$ cat config.mk
export PLATFORM = ihp-sg13g2
export DESIGN_NAME = conv_sign_to_unsign_pipe
export DESIGN_NICKNAME = d
export VERILOG_FILES = /design/src/rtl/conv_pkg.sv /design/src/rtl/conv_sign_to_unsign_core.sv /design/src/rtl/conv_sign_to_unsign_pipe.sv
export SDC_FILE = /design/constraint.sdc
export NUM_CORES = 1
export LEC_CHECK = 0
export BUFFER_PORTS_ARGS = -buffer_cell sg13g2_buf_2
export CAP_MARGIN = 20
export CORE_MARGIN = 18
export CORE_UTILIZATION = 53
export DETAILED_ROUTE_END_ITERATION = 8
export GPL_ROUTABILITY_DRIVEN = 0
export GPL_TIMING_DRIVEN = 0
export MAX_ROUTING_LAYER = Metal4
export PLACE_DENSITY_LB_ADDON = 0.1
export SKIP_CTS_REPAIR_TIMING = 1
export SLEW_MARGIN = 30
export SYNTH_ARGS = -nofsm -noshare
export SYNTH_HDL_FRONTEND = slang
export SYNTH_HIERARCHICAL = 1
export SYNTH_SLANG_ARGS = --single-unit
$ cat constraint.sdc
create_clock -name clk -period 1.35 [get_ports clk]
set_input_delay 0.27 -clock clk [delete_from_list [all_inputs] [get_ports clk]]
set_output_delay 0.27 -clock clk [all_outputs]
set_load 0.02 [all_outputs]
$ cat src/rtl/conv_pkg.sv
// Shared types, default widths and helpers for the signed-to-offset-binary
// DAC converter. Optional saturation counter: CONV_SIGN_TO_UNSIGN_SAT_COUNT_EN.
package conv_pkg;

    // Default geometry. The rounding offset and the code limits below follow from it.
    localparam int DEF_N_IN       = 16;
    localparam int DEF_N_OUT      = 14;
    localparam int DEF_RND_OFFSET = 1 << (DEF_N_IN - DEF_N_OUT - 1);
    localparam int DEF_R_MAX      = (1 << (DEF_N_OUT - 1)) - 1;
    localparam int DEF_R_MIN      = -(1 << (DEF_N_OUT - 1));

    // Width of a channel index. A single channel still gets one bit.
    function automatic int clog2_min1(input int n);
        return (n <= 1) ? 1 : $clog2(n);
    endfunction

    typedef enum logic [0:0] {
        IDLE = 1'b0,
        SEND = 1'b1
    } conv_state_t;

endpackage

$ cat src/rtl/conv_sign_to_unsign_core.sv
// Combinational single-sample converter. It reduces a signed sample from N_IN
// to N_OUT bits with round-half-up, clips at the positive limit and flips the
// MSB to produce an offset-binary code.
module conv_sign_to_unsign_core #(
    parameter int N_IN       = 16,
    parameter int N_OUT      = 14,
    parameter int LEGACY_MID = 0
) (
    input  logic [N_IN-1:0]  x,
    output logic [N_OUT-1:0] u,
    output logic             sat
);

    localparam int SHIFT = N_IN - N_OUT;
    localparam logic signed [N_IN:0] R_MAX = {{(SHIFT + 2){1'b0}}, {(N_OUT - 1){1'b1}}};
    localparam logic [N_OUT-1:0] MIN_CODE = {1'b1, {(N_OUT - 1){1'b0}}};

    logic signed [N_IN:0] ext_s;
    logic signed [N_IN:0] shr_s;
    logic [N_OUT-1:0]     r_s;

    assign ext_s = {x[N_IN-1], x};

    generate
        if (SHIFT > 0) begin : g_round
            localparam logic signed [N_IN:0] RND = {{N_IN{1'b0}}, 1'b1} << (SHIFT - 1);
            logic signed [N_IN:0] sum_s;
            assign sum_s = ext_s + RND;
            assign shr_s = sum_s >>> SHIFT;
        end else begin : g_noround
            assign shr_s = ext_s;
        end
    endgenerate

    // Clip to the top code, then convert to offset binary. The bottom cannot
    // clip because rounding only moves values upward.
    always_comb begin
        sat = 1'b0;
        r_s = shr_s[N_OUT-1:0];
        u   = {N_OUT{1'b0}};
        if (shr_s > R_MAX) begin
            sat = 1'b1;
            r_s = R_MAX[N_OUT-1:0];
        end else begin
            sat = 1'b0;
            r_s = shr_s[N_OUT-1:0];
        end
        if ((LEGACY_MID != 0) && (r_s == MIN_CODE)) begin
            u = MIN_CODE;
        end else begin
            u = {~r_s[N_OUT-1], r_s[N_OUT-2:0]};
        end
    end

endmodule

$ cat src/rtl/conv_sign_to_unsign_pipe.sv
// Streaming multi-channel converter. It accepts a bundle of CHANNELS signed
// samples, converts them all at once and then plays them out one channel per
// cycle. Optional saturation event counter: CONV_SIGN_TO_UNSIGN_SAT_COUNT_EN.
module conv_sign_to_unsign_pipe
    import conv_pkg::*;
#(
    parameter int N_IN       = 16,
    parameter int N_OUT      = 14,
    parameter int CHANNELS   = 2,
    parameter int LEGACY_MID = 0
) (
    input  logic                               clk,
    input  logic                               reset,
    input  logic [CHANNELS*N_IN-1:0]           in_data,
    input  logic                               in_valid,
    output logic                               in_ready,
    output logic [N_OUT-1:0]                   out_data,
    output logic [clog2_min1(CHANNELS)-1:0]    out_chan,
    output logic                               out_valid,
    input  logic                               out_ready,
    output logic                               out_last,
    output logic [15:0]                        sat_count
);

    localparam int CW = clog2_min1(CHANNELS);
    localparam logic [CW-1:0] LAST_CHAN = CW'(CHANNELS - 1);

    conv_state_t      state_q, state_d;
    logic [CW-1:0]    chan_q, chan_d;
    logic [N_OUT-1:0] bundle_q [CHANNELS];
    logic [N_OUT-1:0] conv_s   [CHANNELS];
    logic [CHANNELS-1:0] sat_vec_s;
    logic             load_s;
    logic             accept_s;
    logic             out_hs_s;

    generate
        for (genvar k = 0; k < CHANNELS; k++) begin : g_chan
            conv_sign_to_unsign_core #(
                .N_IN       (N_IN),
                .N_OUT      (N_OUT),
                .LEGACY_MID (LEGACY_MID)
            ) u_core (
                .x   (in_data[k*N_IN +: N_IN]),
                .u   (conv_s[k]),
                .sat (sat_vec_s[k])
            );
        end
    endgenerate

    assign out_valid = (state_q == SEND);
    assign out_chan  = chan_q;
    assign out_data  = bundle_q[chan_q];
    assign out_last  = out_valid && (chan_q == LAST_CHAN);
    assign in_ready  = (state_q == IDLE) || (out_ready && out_last);
    assign accept_s  = in_valid && in_ready;
    assign out_hs_s  = out_valid && out_ready;

    // Next-state logic. A new bundle is taken only while idle or on the cycle
    // that hands off the last channel, which keeps streaming gap-free.
    always_comb begin
        state_d = state_q;
        chan_d  = chan_q;
        load_s  = 1'b0;
        case (state_q)
            IDLE: begin
                if (accept_s) begin
                    load_s  = 1'b1;
                    chan_d  = {CW{1'b0}};
                    state_d = SEND;
                end else begin
                    state_d = IDLE;
                end
            end
            SEND: begin
                if (out_hs_s) begin
                    if (chan_q == LAST_CHAN) begin
                        chan_d = {CW{1'b0}};
                        if (accept_s) begin
                            load_s  = 1'b1;
                            state_d = SEND;
                        end else begin
                            state_d = IDLE;
                        end
                    end else begin
                        chan_d = chan_q + {{(CW-1){1'b0}}, 1'b1};
                    end
                end else begin
                    state_d = SEND;
                end
            end
            default: begin
                state_d = IDLE;
                chan_d  = {CW{1'b0}};
            end
        endcase
    end

    // State, channel pointer and bundle registers.
    always_ff @(posedge clk or posedge reset) begin
        if (reset) begin
            state_q <= IDLE;
            chan_q  <= {CW{1'b0}};
            for (int k = 0; k < CHANNELS; k++) begin
                bundle_q[k] <= {N_OUT{1'b0}};
            end
        end else begin
            state_q <= state_d;
            chan_q  <= chan_d;
            if (load_s) begin
                for (int k = 0; k < CHANNELS; k++) begin
                    bundle_q[k] <= conv_s[k];
                end
            end
        end
    end

`ifdef CONV_SIGN_TO_UNSIGN_SAT_COUNT_EN
    logic [15:0] sat_cnt_q, sat_cnt_d;
    logic [16:0] sat_num_s;
    logic [16:0] sat_sum_s;

    // Add this bundle's clip events to the running count, sticking at all-ones.
    always_comb begin
        sat_num_s = 17'd0;
        for (int k = 0; k < CHANNELS; k++) begin
            sat_num_s = sat_num_s + {16'd0, sat_vec_s[k]};
        end
        sat_sum_s = {1'b0, sat_cnt_q} + sat_num_s;
        if (!accept_s) begin
            sat_cnt_d = sat_cnt_q;
        end else if (sat_sum_s > 17'h0FFFF) begin
            sat_cnt_d = 16'hFFFF;
        end else begin
            sat_cnt_d = sat_sum_s[15:0];
        end
    end

    // Saturation counter register. Only reset clears it.
    always_ff @(posedge clk or posedge reset) begin
        if (reset) begin
            sat_cnt_q <= 16'h0000;
        end else begin
            sat_cnt_q <= sat_cnt_d;
        end
    end

    assign sat_count = sat_cnt_q;
`else
    logic unused_sat_s;
    assign unused_sat_s = ^sat_vec_s;
    assign sat_count    = 16'h0000;
`endif

endmodule

; Yosys cells after proc, flatten, opt, wreduce, memory -nomap -nowiden
; Index checks and enable logic that the tools add are counted.
[totals]
reg_bits = 30
latch_bits = 0
mem_bits_rw = 0
mem_bits_ro = 0
inputBits = 36
out_inout_bits = 34
elab_cells = 38
n_memories = 0
[classes]
add_sub_neg = 3
mul = 0
div = 0
n_lt_le_gt_ge = 3
n_eq_ne = 2
shift = 0
n_mux = 16
n_bitwise = 4
reduce_logical = 6
[op_table]
columns = operator, n
row1 = 14-bit 2-to-1 mux, 5
row2 = "16-bit by 3-bit adder with 17-bit output, second input constant", 2
row3 = "15-bit by 14-bit > comparator with 1-bit output, second input constant", 2
row4 = 1-bit 2-to-1 mux, 8
row5 = 1-bit one-hot mux with 2 select lines, 3
row6 = 1-bit logical AND, 4
row7 = 1-bit inverter, 3
row8 = "2-bit greater-or-equal comparator, second input constant", 1
row9 = "2-bit by 1-bit != test with 1-bit output, second input constant", 1
row10 = "2-bit != test, second input constant", 1
row11 = 1-bit inverter with 2-bit output, 1
row12 = 2-bit AND reduction, 1
row13 = "1-bit adder, second input constant", 1
row14 = 1-bit logical OR, 1

; Depth between registers and ports, before layout
; Gate-level depths: netlist of run 1.
[logic_depth]
ltp_word = 8
ltp_mapped = 6
ltp_nobuf = 5

; Modules after synthesis
; Netlist of run 1, hierarchy kept.
[modules_own_cells]
columns = module, instances, cells_per_inst, area_per_inst_um2, seq_area_each_um2
row1 = conv_sign_to_unsign_pipe, 1, 105, 2618.2, 1469.7
row2 = conv_sign_to_unsign_core, 2, 52, 533.4, 0.0

; Least setup slack after synthesis of run 1
; No wires, ideal clock.
[synth_path]
path_kind = input port to flip-flop
from = input port in_data[7]
to = register bundle_q[23] (netlist name)
setup_time_ns = 0.122
t_arrival_ns = 1.004
required_time_ns = 1.228
setup_slack_ns = 0.224
cell_stages = 5
path_buffers = 0
path_cell_list = and4_1 > and3_2 > and3_1 > mux2_1 > mux2_1
[synth_lines]
columns = element, line
row1 = "start, declared", conv_sign_to_unsign_pipe.sv:14  ; input logic [CHANNELS*N_IN-1:0] in_data,
row2 = "end signal, assigned by index", conv_sign_to_unsign_pipe.sv:105  ; bundle_q[k] <= {N_OUT{1'b0}};
row3 = "end signal, assigned by index", conv_sign_to_unsign_pipe.sv:112  ; bundle_q[k] <= conv_s[k];
row4 = "end, declared", conv_sign_to_unsign_pipe.sv:30  ; logic [N_OUT-1:0] bundle_q [CHANNELS];

; Final worst setup path of run 1
[layout_path]
from = register chan_q, in the netlist out_chan
to = output port out_data[5]
[layout_via]
elab_chain_cells = 4
[layout_lines]
columns = element, line
row1 = "start, declared", conv_sign_to_unsign_pipe.sv:29  ; logic [CW-1:0] chan_q, chan_d;
row2 = "start signal, assigned", conv_sign_to_unsign_pipe.sv:103  ; chan_q <= {CW{1'b0}};
row3 = "start signal, assigned", conv_sign_to_unsign_pipe.sv:109  ; chan_q <= chan_d;
row4 = 1-bit inverter with 2-bit output (not written as such), conv_sign_to_unsign_pipe.sv:53  ; assign out_data = bundle_q[chan_q];
row5 = 14-bit 2-to-1 mux (not written as such) (3 in a row), conv_sign_to_unsign_pipe.sv:53
row6 = "end, declared", conv_sign_to_unsign_pipe.sv:17  ; output logic [N_OUT-1:0] out_data,
; No other way between the ends. The select of a mux whose other input is x is not followed.

==> reports/results.txt, run 1 <==
status: complete, no violations
Placement Cell Area: 4318 um2
max-fanout violation count: 0
startpoint types: flip-flop
io pins: 70
Setup crit end kind: output port
Setup Skew: 0.002623 ns
Metal3 Use GR: 11.16%
fmax: 783.3 MHz
slew at the pin closest to its max-slew limit: 0.2309 ns
Layout area overhead: 24.15%
die area: 14,220 um2
wl on Metal2: 3.961 mm
Worst EP required: 1.08 ns
largest net degree at the start of global routing: 9
Setup CP Type: flip-flop to output port
slowest CP cell: dfrbpq_2
most used cell, CP: buf_8
Overflow after GRT: 0
CTS tree: done
initial antenna violation count: 0
fin util: 69.60%
worst IR drop on VDD: 5.545 mV
clock buffer depth: 2
Leakage: 153.9 nW
setup TNS: 0 ns
Hold Crit Class: input port to flip-flop
Comb power frac: 37.9%
unrepaired setup endpoints after global routing: false
worst reg2reg path depth: 9
Pre-antenna DRT Iters: 4
cell count after synthesis: 207
die span in x: 119.3 um
CP Data Arrival Time: 1.01 ns
drt drc: 0
Total Routing Usage GR: 9.860%
Metal4 WL: 99 um
TAP cells: 0
final hold violations: 0
register share of total power: 50.4%
core area: 6554 um2
CTS sink cnt: 30
Starting Density: 56.06%
Avg WL per Cell: 23.97 um
Synth Cell Area: 3674 um2
clock power share: 11.7%
# H-tree levels: 3
Max stage delay on crit path: 0.21 ns
final net count: 330
via/cell ratio: 5.425
Internal Power: 2.899 mW
global-route wire length before repair: 11.02 mm
Worst-path clk slew: 0.03 ns
Setup WS pre-CTS: -0.4348 ns
CTS root buffer: buf_4
total number of vias: 1,595
design area: 4561 um2
Syn. warnings: 5
CP max FO: 8
Hold Path Stages: 3
n_diodes: 0
worst skew pair latency: 0.22 ns
shortest period the worst path allows: 1.277 ns
most used routing layer: Metal2
HPWL Detailed: 5.824 mm
row cnt: 21
Post-DRT Antenna Nets: 0
Port Buffers: 51
vias in the first global route: 1,712
GR Layer Usage Metal2: 17.74%
DIE HEIGHT: 119.3 um
Slew Viols, Final: 0
fin worst setup slack: 0.07330 ns
Slew HR: 90.79%
WHS: 0.2456 ns
Psw: 0.9625 mW
global routing usage on Metal4: 0.2683%
final setup fails: 0
synthesized area per cell: 17.75 um2
initial drt markers: 67
Cell Chain, Critical Path: buf_16 -> buf_8 -> buf_8 -> buf_16 -> mux2_1 -> buf_8
part of the cycle the worst path needs: 94.57%
share of cells above drive strength 1: 26.87%
DRT Wirelength: 7.048 mm
pwr/cell area: 846.5 nW/um2
Metal3 routed WL: 2.987 mm
switching share of power: 24.93%
TritonCTS Buffers: 9
max cap viols: 0
-- cells in the final DEF, fill, tap and decap left out, drive strengths merged --
master	n
nand3	9
xnor2	2
inv	8
and4	4
nor2b	6
mux2	54
buf	91
dfrbpq	30
nand2b	3
a21oi	11
nand3b	2
nand2	22
and2	5
tielo	16
and3	6
nor2	10
nand4	6
o21ai	7
xor2	2
-- flip-flops by register name (all words and copies together), names as in the netlist --
register,count
bundle_q,28
out_chan,1
out_valid,1
-- layer usage --
| metal | part of all wire, % | vias to the layer above |
|---|---|---|
| Metal5 | 0 | - |
| Metal4 | 1.4 | 0 |
| Metal3 | 42 | 19 |
| Metal2 | 56 | 682 |
| Metal1 | - | 894 |
-- metrics by stage --
stage | std cells | power [mW]
finish | 294 | 3.861
global route | 294 | 4.071
CTS | 294 | 3.767
detailed placement | 283 | 3.305
global placement | 273 | 3.265
floorplan | 222 | 2.835
-- worst max-delay path, delay by kind of cell, from the launching register on --
family / cells / cell delay, ns
buffers and inverters: 5 / 0.40
multiplexers: 1 / 0.18
flip-flops: 1 / 0.21
-- power by group through the flow --
stage,registers [mW],logic [mW],clock network (mW)
after floorplan,1.90,0.932,0
after global placement,1.96,1.31,0
after detailed placement,1.96,1.34,0
after CTS,1.95,1.36,0.462
after global routing,1.99,1.58,0.504
final,1.95,1.46,0.452
-- final cells by class --
class | count | area (um2)
clock buffer | 9 | 130.6
timing repair buffer | 61 | 620.5
clock inverter | 2 | 10.89
tie | 16 | 116.1
sequential | 30 | 1471
buffer | 21 | 299.4
inverter | 6 | 32.66
multi-input combinational | 149 | 1880
fill | 330 | 1992
-- final timing paths --
| check | startpoint | to | slack [ns] |
|---|---|---|---|
| max | out_chan | out_data[5] | 0.07 |
| min | in_valid | out_valid | 0.25 |
| max reg2reg | out_chan | bundle_q[16] | 0.08 |
| min reg2reg | bundle_q[27] | bundle_q[27] | 0.32 |
| max in group asynchronous | reset | bundle_q[10] | 0.35 |
| min in group asynchronous | reset | out_chan | 0.44 |
Note: power is estimated with default switching activity, not from simulation.
==> inputs of run 2 (changes only) <==
Settings changed: RECOVER_POWER set to 50.
==> run 2 against run 1 <==
Cell count stayed put. Critical path type unchanged. Sequential power hardly changed. Largest cell class unchanged. Clock skew hardly changed. Clock-buffer cell count stayed put. Highest routed layer unchanged. Wire length hardly changed.
==> reports/results.txt, run 2 (synthesis results as in run 1) <==
status: complete, no violations
Hold Crit Class: input port to flip-flop
Starting Density: 56.06%
core area: 6554 um2
TritonCTS Buffers: 9
fin util: 69.46%
Worst-path clk slew: 0.03 ns
Port Buffers: 51
Setup Skew: 0.002370 ns
Pre-antenna DRT Iters: 4
Worst EP required: 1.08 ns
Placement Cell Area: 4318 um2
CTS sink cnt: 30
Hold Path Stages: 3
overall power: 3.852 mW
n_diodes: 0
Leakage: 153.8 nW
io pins: 70
final setup fails: 0
DIE HEIGHT: 119.3 um
die area: 14,220 um2
drt drc: 0
Setup CP Type: flip-flop to output port
row cnt: 21
worst IR drop on VDD: 5.539 mV
Slew HR: 90.79%
CTS tree: done
shortest period the worst path allows: 1.277 ns
wl on Metal2: 3.958 mm
# H-tree levels: 3
worst skew pair latency: 0.22 ns
Overflow after GRT: 0
startpoint types: flip-flop
final net count: 330
Cell Chain, Critical Path: buf_16 -> buf_8 -> buf_8 -> buf_16 -> mux2_1 -> buf_8
Setup crit end kind: output port
slowest CP cell: dfrbpq_2
Fillers: 333
clock buffer depth: 2
most used cell, CP: buf_8
commonest non-fill, non-tap cell in the layout: mux2_1
clock power share: 11.7%
Psw: 0.9612 mW
pwr/cell area: 846.1 nW/um2
via/cell ratio: 5.452
worst reg2reg path depth: 9
final hold violations: 0
HPWL Detailed: 5.824 mm
CP Data Arrival Time: 1.01 ns
switching share of power: 24.95%
fmax: 783.3 MHz
Max stage delay on crit path: 0.21 ns
DRT Wirelength: 7.049 mm
fin worst setup slack: 0.07342 ns
WHS: 0.2456 ns
initial antenna violation count: 0
share of cells above drive strength 1: 24.83%
TAP cells: 0
Layout area overhead: 23.90%
Highest Signal Layer: Metal4
Internal Power: 2.891 mW
Total Routing Usage GR: 9.860%
Slew Viols, Final: 0
register share of total power: 50.5%
max cap viols: 0
Avg WL per Cell: 23.98 um
CP max FO: 8
Metal3 routed WL: 2.987 mm
Post-DRT Antenna Nets: 0
part of the cycle the worst path needs: 94.56%
unrepaired setup endpoints after global routing: false
number of flip-flops in the largest register: 28
Setup WS pre-CTS: -0.4348 ns
area of the multi-input gates: 1880 um2
largest net degree at the start of global routing: 9
max-fanout violation count: 0
Top reg by flops: bundle_q
slew at the pin closest to its max-slew limit: 0.2309 ns
die span in x: 119.3 um
Comb power frac: 37.7%
CTS root buffer: buf_4
Metal4 WL: 102 um
vias in the first global route: 1,712
initial drt markers: 63
Reg area: 1471 um2
total number of vias: 1,603
global-route wire length before repair: 11.02 mm
design area: 4552 um2
most frequent cells in the layout: mux2_1 (54), buf_2 (46), dfrbpq_1 (29)
## run 2: cell types whose count changed in the layout (fill, tap and decap cells not counted)
cell    delta
buf_1      +5
buf_2      -5
and3_1     +1
and3_2     -1
## run 2: metal layers
metal,global-route usage (%),vias up
Metal4,0.2683,0
Metal2,17.74,689
Metal3,11.16,19
Metal1,-,895
Metal5,-,-
## run 2: final cells by class
cell class / count / share of cell area [%]
multi-input combinational: 149 / 41.29
sequential: 30 / 32.32
timing repair buffer: 61 / 13.43
buffer: 21 / 6.576
clock buffer: 9 / 2.870
tie: 16 / 2.551
inverter: 6 / 0.7174
clock inverter: 2 / 0.2391
## run 2: final timing paths
| path | from | end | slack (ns) |
|---|---|---|---|
| worst max-delay path | out_chan | out_data[5] | 0.07 |
| worst min-delay path | in_valid | out_valid | 0.25 |
| worst max register to register | out_chan | bundle_q[16] | 0.08 |
| worst min register to register | bundle_q[27] | bundle_q[27] | 0.32 |
| max in group asynchronous | reset | bundle_q[10] | 0.35 |
| min in group asynchronous | reset | out_chan | 0.44 |
## run 2: critical path: cells and delay by family, from the launching register on
kind                   cells  cell delay, ns
buffers and inverters      5            0.40
muxes                      1            0.18
DFF                        1            0.21
## run 2: power groups by stage
stage | registers [mW] | logic [mW] | clock network [mW]
global route | 1.99 | 1.57 | 0.504
floorplan | 1.90 | 0.932 | 0
finish | 1.95 | 1.45 | 0.452
global placement | 1.96 | 1.31 | 0
detailed placement | 1.96 | 1.34 | 0
CTS | 1.95 | 1.36 | 0.462
## run 2: stage by stage
stage | instances | setup TNS (ns)
4_1_cts | 294 | -11.17
3_3_place_gp | 273 | 0
2_1_floorplan | 222 | 0
3_5_place_dp | 283 | -8.926
5_1_grt | 294 | 0
6_report | 294 | 0
==> inputs of run 3 (changes only) <==
--- a/config.mk
+++ b/config.mk
@@ -16,3 +16,3 @@
 export PLACE_DENSITY_LB_ADDON = 0.1
-export RECOVER_POWER = 50
+export RECOVER_POWER = 25
 export SKIP_CTS_REPAIR_TIMING = 1
==> constraint.sdc (replaced) <==
create_clock -name clk -period 1.35 [get_ports clk]
set_input_delay 0.135 -clock clk [delete_from_list [all_inputs] [get_ports clk]]
set_output_delay 0.135 -clock clk [all_outputs]
set_load 0.02 [all_outputs]
==> run 3 against run 2 <==
Highest routed layer unchanged. Clock power barely moved. Largest power group unchanged. Cell area shrank 0.92%. Non-clock buffer count stayed put.
==> reports/results.txt, run 3 (synthesis results as in run 1) <==
status: complete, no violations
setup TNS: 0 ns
die span in x: 119.3 um
Total Routing Usage GR: 9.860%
Setup crit end kind: output port
HPWL Detailed: 5.824 mm
DRT Wirelength: 7.068 mm
CTS root buffer: buf_4
clock buffer depth: 2
Layout Cells excl Fill: 294
global-route wire length before repair: 11.02 mm
Starting Density: 56.06%
Metal3 routed WL: 2.972 mm
Metal4 WL: 139 um
final hold violations: 0
Setup CP Type: flip-flop to output port
io pins: 70
largest net degree at the start of global routing: 9
Slew Viols, Final: 0
unrepaired setup endpoints after global routing: false
Overflow after GRT: 0
shortest period the worst path allows: 1.249 ns
fin worst setup slack: 0.1011 ns
worst IR drop on VDD: 5.540 mV
startpoint types: flip-flop
vias in the first global route: 1,712
slew at the pin closest to its max-slew limit: 0.2366 ns
n_diodes: 0
Setup Skew: 0.003207 ns
drt drc: 0
design area: 4511 um2
# H-tree levels: 3
Avg WL per Cell: 24.04 um
via/cell ratio: 5.493
worst skew pair latency: 0.22 ns
commonest non-fill, non-tap cell in the layout: mux2_1
Port Buffers: 51
number of flip-flops in the largest register: 28
Hold Crit Start: in_valid
TAP cells: 0
core area: 6554 um2
launch point of the worst reg-to-reg path: out_chan
fmax: 800.7 MHz
Hold Crit Class: input port to flip-flop
Highest Signal Layer: Metal4
most frequent cells in the layout: mux2_1 (54), buf_2 (49), dfrbpq_1 (29)
share of cells above drive strength 1: 25.85%
dpl cells: 283
wl on Metal2: 3.956 mm
Slew HR: 90.56%
Pre-antenna DRT Iters: 5
Post-DRT Antenna Nets: 0
initial drt markers: 78
CTS sink cnt: 30
fin util: 68.83%
Leakage: 154.9 nW
Placement Cell Area: 4318 um2
Worst-path clk slew: 0.03 ns
part of the cycle the worst path needs: 92.51%
die area: 14,220 um2
final setup fails: 0
DIE HEIGHT: 119.3 um
final net count: 330
Setup crit start: out_chan
max-fanout violation count: 0
initial antenna violation count: 0
total number of vias: 1,615
max cap viols: 0
CP max FO: 8
pwr/cell area: 838.5 nW/um2
Layout area overhead: 22.77%
Top reg by flops: bundle_q
Worst EP required: 1.22 ns
CP Data Arrival Time: 1.11 ns
Setup WS pre-CTS: -0.4348 ns
TritonCTS Buffers: 9
row cnt: 21
CTS tree: done
==> run 3: worst max-delay path, stage by stage (launching register included) <==
cell and delay (ns):
dfrbpq_2 0.21, buf_16 0.08, buf_4 0.12, buf_2 0.13, buf_8 0.10, mux2_1 0.17
buf_2 0.10
==> run 3: worst paths after layout <==
path	endpoint	slack, ns	cells after the start
setup / recovery	out_data[5]	0.10	6
hold / removal	out_valid	0.11	3
setup reg to reg	bundle_q[3]	0.12	9
hold reg to reg	bundle_q[27]	0.32	1
max in group asynchronous	bundle_q[10]	0.47	5
min in group asynchronous	bundle_q[27]	0.31	3
==> run 3: per-stage QoR <==
stage | total power [mW] | hold slack, ns
finish | 3.782 | 0.1111
global route | 3.986 | 0.08580
CTS | 3.767 | 0.1004
detailed placement | 3.305 | 0.3103
global placement | 3.265 | 0.3079
floorplan | 2.835 | 0.2497
==> run 3: final cells by class <==
| type | count | area [um2] |
|---|---|---|
| multi-input cells | 149 | 1880 |
| repair buffers | 61 | 584.2 |
| fillers | 336 | 2043 |
| tie cells | 16 | 116.1 |
| flip-flops and latches | 30 | 1471 |
| plain buffers | 21 | 284.9 |
| clock inverters | 2 | 10.89 |
| inverters | 6 | 32.66 |
| clock buffers | 9 | 130.6 |
==> run 3: metal layers <==
| layer | GRT usage, % | up-vias |
|---|---|---|
| Metal1 | - | 895 |
| Metal2 | 17.74 | 695 |
| Metal3 | 11.16 | 25 |
| Metal4 | 0.2683 | 0 |
| Metal5 | - | - |
==> run 3: power by group <==
part	internal [mW]	switching, mW	total (mW)
combinational	0.794	0.587	1.38
sequential	1.79	0.163	1.95
clock	0.247	0.205	0.453
